--- src/rtl/multicycle_ctrl.sv ---
// Multicycle MIPS-style control unit: a per-instruction state machine that drives
// the datapath strobes and selects, counts retired instructions and traps on illegal opcodes.
module multicycle_ctrl #(
    parameter logic        MEM_WAIT_EN = 1'b1,
    parameter logic        EN_BNE      = 1'b1,
    parameter logic        EN_JAL      = 1'b1,
    parameter int unsigned CNT_W       = 32
) (
    input  logic             clk,
    input  logic             rst,
    input  logic [5:0]       op,
    input  logic             zero,
    input  logic             mem_ready,
    output logic             PCWrite,
    output logic             PCWriteCond,
    output logic             IorD,
    output logic             MemRead,
    output logic             MemWrite,
    output logic             IRWrite,
    output logic             RegWrite,
    output logic             ALUSrcA,
    output logic             BranchNe,
    output logic [1:0]       RegDst,
    output logic [1:0]       MemtoReg,
    output logic [1:0]       ALUSrcB,
    output logic [1:0]       PCSource,
    output logic [1:0]       EXTOp,
    output logic [1:0]       ALUOp,
    output logic             instr_done,
    output logic             illegal,
    output logic [CNT_W-1:0] retire_cnt
);

    typedef enum logic [3:0] {
        FETCH, DECODE, MADDR, MRD, MWB, MWR, REXE, RWB, IEXE, IWB, BR, JMP, TRAP
    } state_t;

    state_t           state_q, state_d;
    logic             zext_q, zext_d;
    logic             bne_q, bne_d;
    logic             jal_q, jal_d;
    logic             illegal_q, illegal_d;
    logic [CNT_W-1:0] cnt_q, cnt_d;
    logic             rdy;
    logic             zero_unused;

    assign rdy         = MEM_WAIT_EN ? mem_ready : 1'b1;
    // The branch decision itself is taken in the datapath from PCWriteCond/BranchNe.
    assign zero_unused = zero;

    always_ff @(posedge clk or negedge rst) begin
        if (!rst) begin
            state_q   <= FETCH;
            zext_q    <= 1'b0;
            bne_q     <= 1'b0;
            jal_q     <= 1'b0;
            illegal_q <= 1'b0;
            cnt_q     <= '0;
        end else begin
            state_q   <= state_d;
            zext_q    <= zext_d;
            bne_q     <= bne_d;
            jal_q     <= jal_d;
            illegal_q <= illegal_d;
            cnt_q     <= cnt_d;
        end
    end

    always_comb begin
        state_d     = state_q;
        zext_d      = zext_q;
        bne_d       = bne_q;
        jal_d       = jal_q;
        PCWrite     = 1'b0;
        PCWriteCond = 1'b0;
        IorD        = 1'b0;
        MemRead     = 1'b0;
        MemWrite    = 1'b0;
        IRWrite     = 1'b0;
        RegWrite    = 1'b0;
        ALUSrcA     = 1'b0;
        BranchNe    = 1'b0;
        RegDst      = 2'b00;
        MemtoReg    = 2'b00;
        ALUSrcB     = 2'b00;
        PCSource    = 2'b00;
        EXTOp       = 2'b00;
        ALUOp       = 2'b00;
        instr_done  = 1'b0;

        case (state_q)
            FETCH: begin
                MemRead = 1'b1;
                ALUSrcB = 2'b01;
                if (rdy) begin
                    IRWrite = 1'b1;
                    PCWrite = 1'b1;
                    state_d = DECODE;
                end
            end
            DECODE: begin
                ALUSrcB = 2'b11;
                // Per-class flags are captured here so later states ignore op.
                case (op) inside
                    6'h00:          state_d = REXE;
                    [6'h08:6'h0B]: begin state_d = IEXE; zext_d = 1'b0; end
                    [6'h0C:6'h0F]: begin state_d = IEXE; zext_d = 1'b1; end
                    6'h23, 6'h2B:   state_d = MADDR;
                    6'h04:         begin state_d = BR; bne_d = 1'b0; end
                    6'h05:         begin state_d = EN_BNE ? BR : TRAP; bne_d = 1'b1; end
                    6'h02:         begin state_d = JMP; jal_d = 1'b0; end
                    6'h03:         begin state_d = EN_JAL ? JMP : TRAP; jal_d = 1'b1; end
                    default:        state_d = TRAP;
                endcase
            end
            MADDR: begin
                ALUSrcA = 1'b1;
                ALUSrcB = 2'b10;
                state_d = (op == 6'h2B) ? MWR : MRD;
            end
            MRD: begin
                MemRead = 1'b1;
                IorD    = 1'b1;
                if (rdy) state_d = MWB;
            end
            MWB: begin
                RegWrite   = 1'b1;
                MemtoReg   = 2'b01;
                instr_done = 1'b1;
                state_d    = FETCH;
            end
            MWR: begin
                MemWrite = 1'b1;
                IorD     = 1'b1;
                if (rdy) begin
                    instr_done = 1'b1;
                    state_d    = FETCH;
                end
            end
            REXE: begin
                ALUSrcA = 1'b1;
                ALUOp   = 2'b10;
                state_d = RWB;
            end
            RWB: begin
                RegWrite   = 1'b1;
                RegDst     = 2'b01;
                instr_done = 1'b1;
                state_d    = FETCH;
            end
            IEXE: begin
                ALUSrcA = 1'b1;
                ALUSrcB = 2'b10;
                ALUOp   = 2'b11;
                EXTOp   = {1'b0, zext_q};
                state_d = IWB;
            end
            IWB: begin
                RegWrite   = 1'b1;
                instr_done = 1'b1;
                state_d    = FETCH;
            end
            BR: begin
                ALUSrcA     = 1'b1;
                ALUOp       = 2'b01;
                PCWriteCond = 1'b1;
                PCSource    = 2'b01;
                BranchNe    = bne_q;
                instr_done  = 1'b1;
                state_d     = FETCH;
            end
            JMP: begin
                PCWrite    = 1'b1;
                PCSource   = 2'b10;
                if (jal_q) begin
                    RegWrite = 1'b1;
                    RegDst   = 2'b10;
                    MemtoReg = 2'b10;
                end
                instr_done = 1'b1;
                state_d    = FETCH;
            end
            TRAP:    state_d = TRAP;
            default: state_d = FETCH;
        endcase

        // Reset is asynchronous, so the FETCH strobes must be masked combinationally too.
        if (!rst) begin
            PCWrite     = 1'b0;
            PCWriteCond = 1'b0;
            IorD        = 1'b0;
            MemRead     = 1'b0;
            MemWrite    = 1'b0;
            IRWrite     = 1'b0;
            RegWrite    = 1'b0;
            ALUSrcA     = 1'b0;
            BranchNe    = 1'b0;
            RegDst      = 2'b00;
            MemtoReg    = 2'b00;
            ALUSrcB     = 2'b00;
            PCSource    = 2'b00;
            EXTOp       = 2'b00;
            ALUOp       = 2'b00;
            instr_done  = 1'b0;
        end
    end

    assign illegal_d  = illegal_q | (state_d == TRAP);
    assign cnt_d      = cnt_q + CNT_W'(instr_done);
    assign illegal    = illegal_q;
    assign retire_cnt = cnt_q;

endmodule
--- config.mk ---
export PLATFORM = asap7
export DESIGN_NAME = multicycle_ctrl
export DESIGN_NICKNAME = d
export VERILOG_FILES = /design/src/rtl/multicycle_ctrl.sv
export SDC_FILE = /design/constraint.sdc
export NUM_CORES = 1
export LEC_CHECK = 0
export ABC_CLOCK_PERIOD_IN_PS = 400
export BUFFER_PORTS_ARGS = -buffer_cell BUFx2_ASAP7_75t_R
export CAP_MARGIN = 0
export CORE_MARGIN = 1.2
export CORE_UTILIZATION = 55
export CORNER = TC
export CTS_BUF_LIST = BUFx4_ASAP7_75t_R BUFx8_ASAP7_75t_R BUFx16f_ASAP7_75t_R
export CTS_CLUSTER_DIAMETER = 20
export DETAILED_ROUTE_END_ITERATION = 6
export GPL_ROUTABILITY_DRIVEN = 0
export HOLD_SLACK_MARGIN = 15.0
export MAX_ROUTING_LAYER = M5
export PLACE_DENSITY = 0.85
export SYNTH_ARGS = -nofsm -noshare
export SYNTH_HDL_FRONTEND = slang
export SYNTH_SLANG_ARGS = --single-unit
--- constraint.sdc ---
# times in ps, capacitances in fF
create_clock -name clk -period 400 [get_ports clk]
set_input_delay 0 -clock clk [delete_from_list [all_inputs] [get_ports clk]]
set_output_delay 0 -clock clk [all_outputs]
set_load 10 [all_outputs]
==> impl_metrics.env, run 1 <==
export IMPL_status="complete, no violations"
export IMPL_ys_seq_area_frac=0.404
export IMPL_fmax_mhz=2780
export IMPL_netlist_area_um2=37.5
export IMPL_hpwl_um=567
export IMPL_htree_levels=2
export IMPL_synthAdderAreaFrac=0
export IMPL_drive_above_1_share=0.372
export IMPL_fp_coreArea_um2=66.5
export IMPL_final_util=0.702
export IMPL_synth_simple_gate_area_frac=0.266
export IMPL_final_hold_viol_count=0
export IMPL_dr_pass1_iters=3
export IMPL_synthXorXnorAreaFrac=0.153
export IMPL_io_buffers=62
export IMPL_r2r_start="state_q[1]"
export IMPL_grt_first_pass_wirelength_mm=1.23
export IMPL_ant_nets=0
export IMPL_insertedDiodeCount=0
export IMPL_tns_ps=0
export IMPL_power_density_mw_per_mm2=11100
export IMPL_startpoint_type="register"
export IMPL_holdWs_ps=11.4
export IMPL_crit_path_end_kind="register"
export IMPL_reg2reg_slack_ps=41
export IMPL_worstMarginPinSlew_ps=158
export IMPL_hp_class="primary input to async pin"
export IMPL_numCtsBuffers=5
export IMPL_synth_seq_cells=40
export IMPL_worstPathArrival_ps=402
export IMPL_grt_pass1_vias=2717
export IMPL_worst_setup_path_type="register to register"
export IMPL_final_common_cell="BUFx2"
export IMPL_cts_buffer_depth=2
export IMPL_finalSetupViolCount=0
export IMPL_synth_cell_types=32
export IMPL_yosys_top_cells_area="DFFASRHQNx1 40%, XNOR2x2 10%, OR4x1 7.1%"
export IMPL_ys_warnings_count=1
export IMPL_rows=30
export IMPL_pre_cts_ws_ps=56.5
export IMPL_synth_avg_cell_area_um2=0.137
export IMPL_start_util=0.564
export IMPL_viasPerCell=6.38
export IMPL_slew_violations=0
export IMPL_p_total_mw=0.520
export IMPL_final_net_count=399
export IMPL_reg2reg_to="jal_q"
export IMPL_vias=2871
export IMPL_slew_headroom=0.505
export IMPL_clock_sinks=40
export IMPL_drtIter0Drc=69
export IMPL_route_detailed_drc=0
export IMPL_fp_dieArea_um2=114
export IMPL_setup_slack_ps=40.6
export IMPL_grt_use_total=0.108
export IMPL_p_leak_nw=32.6
export IMPL_required_ps=442
export IMPL_r2r_cells=9
export IMPL_grt_max_degree=54
export IMPL_synth_cells=274
export IMPL_critPathMaxFanout=13
export IMPL_grt_overflow=0
export IMPL_synth_comb_area_leader="simple AND/OR/NAND/NOR gates"
export IMPL_wl_per_cell_um=1.65
export IMPL_timing_final_crit_share=0.898
export IMPL_synth_compound_area_share=0.0797
export IMPL_wl_um=744
export IMPL_final_cell_mix="79 x BUFx2, 49 x INVx1, 40 x DFFASRHQNx1, 40 x TIEHIx1, 26 x OR4x1"
export IMPL_clkTransAtPathRegs_ps=24
export IMPL_rsz0062_at_grt="no"
export IMPL_irDropWorstVdd_mv=2.71
export IMPL_synth_top_area_share=0.404
export IMPL_cts_root_buffer="BUFx4"
export IMPL_maxCapViolCount=0
export IMPL_yosysTopAreaCell="DFFASRHQNx1"
export IMPL_io_pins=65
export IMPL_syn2layout_area_growth_pct=24.4
export IMPL_insertion_delay_ps=57
export IMPL_finClkSkew_ps=3.63
export IMPL_die_h_um=10.7
export IMPL_fin_crit_ps=359
export IMPL_die_x_um=10.7
export IMPL_cts_tree="built"
kinds of logic (layout without fill, tap and decap cells):
logic type             count (synthesis)  after routing
AO/OA/AOI/OAI                         27             27
XOR/XNOR                              35             35
buffers and inverters                 64            141
flip-flops                            40             40
other                                  2             41
AND/OR/NAND/NOR                      106            106
through the flow:
stage / instance area (µm²) / std cells
floorplan: 39.2 / 313
global placement: 44.5 / 425
detailed placement: 44.5 / 425
CTS: 46.6 / 450
global route: 46.6 / 450
finish: 46.6 / 450
per-layer routing:
metal	vias to the layer above	track usage	share of wire	wire [µm]
M1	1089	-	-	-
M7	-	-	0	0
M5	0	0.0301	0.048	36
M4	42	0.0240	0.11	82
M3	223	0.171	0.50	372
M2	1517	0.179	0.34	252
M6	0	-	0	0
cells in the mapped netlist, drive strengths merged:
cell type	number
AOI22	1
AND4	4
XNOR2	32
TIELO	1
AO22	2
OAI21	1
NOR2	10
TIEHI	1
INV	49
DFFASRHQN	40
BUF	15
AO32	3
OR2	6
NOR3	1
AND3	15
OR5	5
AO221	2
AND5	1
AOI21	1
AO21	7
OR3	20
XOR2	3
NAND2	8
OA211	4
OA21	6
AND2	9
OR4	27
what timing repair did:
item | in CTS | in global routing
gates resized for setup | 0 | 0
hold buffers | 17 | 0
setup endpoints to repair | 0 | 0
setup buffers | 0 | 0
hold endpoints to repair | 48 | 0
sequential cells by signal (all words and copies together), names as in the netlist:
signal,count
jal_q,1
state_q,4
bne_q,1
zext_q,1
retire_cnt,32
illegal,1
critical path, stage by stage (launching register included):
cell         delay [ps]
DFFASRHQNx1          77
BUFx3                40
INVx1                44
OR3x1                47
OR4x1                44
BUFx2                24
NAND2x1              10
BUFx2                20
OA21x2               20
BUFx2                17
power breakdown:
part	switching, mW	internal [mW]
sequential	0.0261	0.130
combinational	0.180	0.108
clock	0.0389	0.0365
total	0.245	0.274
how the worst max path moves through the flow:
stage	from	end	depth (start not counted)
floorplan	retire_cnt[8]	retire_cnt[30]	6
global placement	state_q[3]	retire_cnt[23]	5
detailed placement	state_q[3]	retire_cnt[23]	5
CTS	state_q[1]	jal_q	9
global route	state_q[1]	jal_q	9
finish	state_q[1]	jal_q	9
cell type report:
type	instances	area, µm²
Clock buffer	7	0.787
Tie cell	41	1.79
Sequential cell	40	15.2
Tap cell	60	1.75
Fill cell	377	19.8
Multi-Input combinational cell	168	18.7
Timing Repair Buffer	84	6.20
Inverter	49	2.14
Clock inverter	1	0.0875
(Power assumes the default switching activity.)
==> run 2, diff against run 1 <==
--- a/config.mk
+++ b/config.mk
@@ -5,11 +5,12 @@
 export SDC_FILE = /design/constraint.sdc
 export NUM_CORES = 1
 export LEC_CHECK = 0
+export ABC_AREA = 1
 export ABC_CLOCK_PERIOD_IN_PS = 400
 export BUFFER_PORTS_ARGS = -buffer_cell BUFx2_ASAP7_75t_R
 export CAP_MARGIN = 0
 export CORE_MARGIN = 1.2
-export CORE_UTILIZATION = 55
+export CORE_UTILIZATION = 56
 export CORNER = TC
 export CTS_BUF_LIST = BUFx4_ASAP7_75t_R BUFx8_ASAP7_75t_R BUFx16f_ASAP7_75t_R
 export CTS_CLUSTER_DIAMETER = 20
==> run 2 against run 1 <==
Against the previous run: synthesized cell count up 10%; total power down 12%; clock skew up 0.29 ps; register-to-register slack worse by 7 ps; routed wire length up 7.4%; critical path depth unchanged; combinational power down 18%; flip-flop and latch count unchanged; maximum frequency down 2.0%; global-route usage up 0.75 points; clock power up 6.1%.
==> impl_metrics.env, run 2 <==
export IMPL_status="complete, no violations"
export IMPL_route_detailed_drc=0
export IMPL_ant_nets=0
export IMPL_cts_tree="built"
export IMPL_vias=2984
export IMPL_grt_use_total=0.115
export IMPL_r2r_start="state_q[1]"
export IMPL_final_common_cell="BUFx2"
export IMPL_slew_violations=0
export IMPL_tns_ps=0
export IMPL_cts_root_buffer="BUFx4"
export IMPL_io_buffers=62
export IMPL_grt_pass1_vias=2861
export IMPL_maxCapViolCount=0
export IMPL_numCtsBuffers=5
export IMPL_wl_um=799
export IMPL_wl_per_cell_um=1.65
export IMPL_timing_final_crit_share=0.917
export IMPL_rsz0062_at_grt="no"
export IMPL_p_leak_nw=40.9
export IMPL_final_cell_mix="81 x BUFx2, 61 x INVx1, 40 x DFFASRHQNx1, 40 x TIEHIx1, 34 x AND3x1"
export IMPL_drtIter0Drc=94
export IMPL_drive_above_1_share=0.360
export IMPL_hold_path_endpoint="bne_q"
export IMPL_hp_class="primary input to register"
export IMPL_reg2reg_to="retire_cnt[12]"
export IMPL_power_density_mw_per_mm2=9300
export IMPL_start_util=0.582
export IMPL_synthFlopType="DFFASRHQNx1"
export IMPL_r2r_cells=9
export IMPL_worstMarginPinSlew_ps=93.4
export IMPL_setup_slack_ps=33.4
export IMPL_final_hold_viol_count=0
export IMPL_wl_m4_um=76
export IMPL_grt_overflow=0
export IMPL_cts_buffer_depth=2
export IMPL_m2Wirelength_um=276
export IMPL_yosys_top_cells_area="DFFASRHQNx1 39%, XOR2x2 12%, AND3x1 7.6%"
export IMPL_largest_reg_flops=32
export IMPL_insertedDiodeCount=0
export IMPL_worstPathArrival_ps=407
export IMPL_crit_path_end_kind="register"
export IMPL_die_h_um=10.8
export IMPL_ys_seq_area_frac=0.387
export IMPL_critPathMaxFanout=7
export IMPL_slew_headroom=0.708
export IMPL_required_ps=441
export IMPL_yosysTopAreaCell="DFFASRHQNx1"
export IMPL_synth_cells=302
export IMPL_dr_pass1_iters=2
export IMPL_synth_avg_cell_area_um2=0.130
export IMPL_clock_sinks=40
export IMPL_grt_first_pass_wirelength_mm=1.31
export IMPL_placed_cells=458
export IMPL_fmax_mhz=2730
export IMPL_fp_coreArea_um2=67.4
export IMPL_hold_path_depth=5
export IMPL_finalSetupViolCount=0
export IMPL_insertion_delay_ps=57
export IMPL_fp_dieArea_um2=116
export IMPL_fin_crit_ps=367
export IMPL_clkTransAtPathRegs_ps=23
export IMPL_ys_warnings_count=1
export IMPL_reg2reg_slack_ps=33
export IMPL_pre_cts_ws_ps=40.8
export IMPL_cts_resized=0
export IMPL_netlist_area_um2=39.2
export IMPL_synth_cell_types=28
export IMPL_startpoint_type="register"
export IMPL_io_pins=65
export IMPL_final_net_count=434
export IMPL_ys_top_cells_by_count="61 x INVx1, 40 x DFFASRHQNx1, 34 x AND3x1"
export IMPL_htree_levels=2
export IMPL_die_x_um=10.8
export IMPL_rows=30
export IMPL_grt_max_degree=32
export IMPL_p_total_mw=0.457
export IMPL_hp_start="op[2]"
export IMPL_hpwl_um=623
export IMPL_fin_cells=485
export IMPL_worst_setup_path_type="register to register"
export IMPL_dr_wl_m3_um=409
export IMPL_viasPerCell=6.15
export IMPL_synth_top_area_share=0.387
export IMPL_synth_most_common_cell="INVx1"
export IMPL_synth_async_reset_ratio=1.00
export IMPL_syn2layout_area_growth_pct=25.4
export IMPL_irDropWorstVdd_mv=2.73
export IMPL_finClkSkew_ps=3.92
export IMPL_synth_seq_cells=40
run 2: cell types whose count changed in the layout (fill, tap and decap cells not counted), moves of 9 or more:
cell,change
AND2x2,+9
AND3x1,+19
INVx1,+12
NAND2x1,+15
NOR2x1,+15
OR3x1,-16
OR4x1,-19
XNOR2x2,-24
XOR2x2,+28
run 2: layer usage:
metal / GRT usage / part of all wire / vias up
M7: - / 0 / -
M6: - / 0 / 0
M5: 0.0263 / 0.046 / 0
M4: 0.0257 / 0.095 / 42
M3: 0.190 / 0.51 / 185
M2: 0.188 / 0.35 / 1612
M1: - / - / 1145
run 2: critical path, stage by stage, from the launching register on:
cell and delay, ps:
DFFASRHQNx1 87, INVx2 33, NOR2x2 22, NAND2x1 22, AOI21x1 20, OAI21x1 48
NOR2x2 42, NAND2x2 24, NOR2x1 14, XOR2x2 34
run 2: cell families after synthesis:
family,Yosys count,synth area share
AOI/OAI and AO/OA,23,0.0580
xor gates and xnor gates,30,0.123
buffers and inverters,70,0.0841
DFF,40,0.387
other,2,0.00223
and+or+nand+nor,137,0.346
run 2: repair_timing:
action | in CTS | in global routing
hold endpoints to repair | 46 | 0
hold buffers | 19 | 0
setup buffers | 0 | 0
run 2: area by class of cell:
type	count	area (µm²)
tap	60	1.75
sequential	40	15.2
multi-input combinational	190	20.6
clock buffer	7	0.860
fill	380	18.2
tie	41	1.79
timing repair buffer	83	6.08
clock inverter	1	0.0729
inverter	63	2.78
run 2: report_power, final:
part,internal [mW],switching [mW],leakage [nW]
registers,0.119,0.0214,7.16
logic,0.0771,0.159,32.5
clock network,0.0403,0.0398,1.15
run 2: per-stage QoR:
stage          hold WS, ps  cell area [µm²]  utilization
3_3_place_gp          31.6             46.8        0.695
4_1_cts               15.2             49.1        0.730
3_5_place_dp          32.4             46.8        0.695
2_1_floorplan        -21.2             40.9            -
5_1_grt               17.8             49.1        0.730
6_report              17.1             49.1        0.730
run 2: how the worst max path moves through the flow:
stage	startpoint	end	slack (ps)	cells past startpoint
finish	state_q[1]	retire_cnt[12]	33	9
global route	state_q[1]	retire_cnt[12]	21	9
CTS	state_q[1]	retire_cnt[12]	37	9
detailed placement	state_q[1]	retire_cnt[12]	41	9
global placement	state_q[1]	retire_cnt[12]	47	9
floorplan	state_q[1]	retire_cnt[12]	50	9
==> run 3, diff against run 2 <==
--- a/config.mk
+++ b/config.mk
@@ -8,8 +8,6 @@
 export ABC_AREA = 1
 export ABC_CLOCK_PERIOD_IN_PS = 400
 export BUFFER_PORTS_ARGS = -buffer_cell BUFx2_ASAP7_75t_R
-export CAP_MARGIN = 0
-export CORE_MARGIN = 1.2
 export CORE_UTILIZATION = 56
 export CORNER = TC
 export CTS_BUF_LIST = BUFx4_ASAP7_75t_R BUFx8_ASAP7_75t_R BUFx16f_ASAP7_75t_R
==> run 3 against run 2 <==
Against the previous run: global-route usage barely moved; worst hold slack got worse by 0.68 ps; routed wire length fell by 4.6%; via count fell by 1.7%; critical path depth did not move; flip-flop and latch count did not move; critical endpoint unchanged.
==> impl_metrics.env, run 3 (same netlist as run 2, synthesis figures left out) <==
export IMPL_die_x_um=10.4
export IMPL_max_stage_delay_ps=86
export IMPL_largest_reg_flops=32
export IMPL_cts_root_buffer="BUFx4"
export IMPL_pre_cts_ws_ps=42.1
export IMPL_clock_sinks=40
export IMPL_dr_pass1_iters=4
export IMPL_viasPerCell=6.06
export IMPL_io_buffers=62
export IMPL_fillers=369
export IMPL_tns_ps=0
export IMPL_insertion_delay_ps=58
export IMPL_grt_overflow=0
export IMPL_final_cell_mix="80 x BUFx2, 61 x INVx1, 40 x DFFASRHQNx1, 40 x TIEHIx1, 34 x AND3x1"
export IMPL_finClkSkew_ps=3.92
export IMPL_p_int_mw=0.230
export IMPL_wl_m4_um=64
export IMPL_irDropWorstVdd_mv=3.32
export IMPL_m2Wirelength_um=270
export IMPL_finalSetupViolCount=0
export IMPL_reg2reg_slack_ps=37
export IMPL_p_sw_frac=0.492
export IMPL_route_detailed_drc=0
export IMPL_wl_per_cell_um=1.57
export IMPL_p_sw_mw=0.223
export IMPL_timing_final_crit_share=0.909
export IMPL_drtIter0Drc=76
export IMPL_critPathSlowestCell="DFFASRHQNx1"
export IMPL_path_common_cell="NOR2x2"
export IMPL_fp_coreArea_um2=67.4
export IMPL_rsz0062_at_grt="no"
export IMPL_pwr_share_comb=0.520
export IMPL_hp_class="primary input to async pin"
export IMPL_slew_headroom=0.624
export IMPL_setup_slack_ps=36.5
export IMPL_critPathMaxFanout=7
export IMPL_final_net_count=433
export IMPL_dr_wl_m3_um=394
export IMPL_fp_dieArea_um2=107
export IMPL_grt_max_degree=40
export IMPL_worstMarginPinSlew_ps=120
export IMPL_insertedDiodeCount=0
export IMPL_crit_path_end_kind="register"
export IMPL_cts_buffer_depth=2
export IMPL_status="complete, no violations"
export IMPL_p_seq_frac=0.312
export IMPL_die_h_um=10.4
export IMPL_htree_levels=2
export IMPL_p_leak_nw=40.7
export IMPL_wl_um=762
export IMPL_rows=30
export IMPL_maxCapViolCount=0
export IMPL_hpwl_um=594
export IMPL_syn2layout_area_growth_pct=25.0
export IMPL_numCtsBuffers=5
export IMPL_grt_use_total=0.116
export IMPL_clkTransAtPathRegs_ps=26
export IMPL_drive_above_1_share=0.358
export IMPL_power_density_mw_per_mm2=9230
export IMPL_path_cells="INVx2 -> NOR2x2 -> NAND2x1 -> AOI21x1 -> OAI21x1 -> NOR2x2 -> NAND2x2 -> NOR2x1 -> XOR2x2"
export IMPL_fmax_mhz=2750
export IMPL_vias=2934
export IMPL_start_util=0.582
export IMPL_final_hold_viol_count=0
export IMPL_grt_pass1_vias=2852
export IMPL_slew_violations=0
export IMPL_grt_first_pass_wirelength_mm=1.26
export IMPL_worstPathArrival_ps=406
export IMPL_ant_nets=0
export IMPL_cts_setup_buffers=0
export IMPL_startpoint_type="register"
export IMPL_cts_tree="built"
export IMPL_worst_setup_path_type="register to register"
export IMPL_fin_crit_ps=363
export IMPL_required_ps=442
export IMPL_clockPowerShare=0.168
export IMPL_io_pins=65
export IMPL_final_common_cell="BUFx2"
run 3: what timing repair did:
item,CTS,global route
gates resized for setup,0,0
endpoints found under the hold margin,47,0
hold buffers,18,0
run 3: cell type report:
type / instances / area (µm²) / area share
inverter: 63 / 2.78 / 0.0568
multi-input combinational: 190 / 20.6 / 0.421
clock inverter: 2 / 0.175 / 0.00357
sequential: 40 / 15.2 / 0.309
timing repair buffer: 82 / 6.01 / 0.123
tap: 60 / 1.75 / 0.0357
tie: 41 / 1.79 / 0.0366
clock buffer: 6 / 0.685 / 0.0140
run 3: per-stage QoR:
step / util / cell area (µm²) / hold slack, ps / total power [mW] / instances
after floorplan: - / 40.9 / -21.2 / 0.337 / 341
after global placement: 0.695 / 46.8 / 31.2 / 0.372 / 458
after detailed placement: 0.695 / 46.8 / 32.5 / 0.374 / 458
after CTS: 0.727 / 49.0 / 18.5 / 0.452 / 484
after global routing: 0.727 / 49.0 / 18.6 / 0.465 / 484
final: 0.727 / 49.0 / 16.4 / 0.453 / 484
run 3: final timing paths:
path / startpoint / to / cells past startpoint
min: rst / retire_cnt[4] / 5
max: state_q[1] / retire_cnt[12] / 9
min in group clk: op[0] / jal_q / 5
min reg2reg: illegal / illegal / 1
max reg2reg: state_q[1] / retire_cnt[12] / 9
max in group asynchronous: rst / retire_cnt[1] / 6
run 3: per-layer routing:
metal,global-route usage,vias to the layer above,part of all wire
M1,-,1143,-
M6,-,0,0
M3,0.187,196,0.52
M4,0.0223,41,0.084
M7,-,-,0
M2,0.193,1554,0.35
M5,0.0309,0,0.042
run 3: power groups by stage:
| stage | combinational [mW] | clock (mW) | sequential [mW] |
|---|---|---|---|
| 4_1_cts | 0.236 | 0.0757 | 0.141 |
| 6_report | 0.236 | 0.0760 | 0.141 |
| 5_1_grt | 0.244 | 0.0787 | 0.142 |
| 3_3_place_gp | 0.229 | 0 | 0.143 |
| 3_5_place_dp | 0.230 | 0 | 0.144 |
| 2_1_floorplan | 0.198 | 0 | 0.139 |
run 3: worst max-delay path, delay by kind of cell, from the launching register on:
family | cells | cell delay, ps
compound gates | 2 | 67
flops | 1 | 86
buf+inv | 1 | 32
simple gates | 5 | 125
xor+xnor | 1 | 34
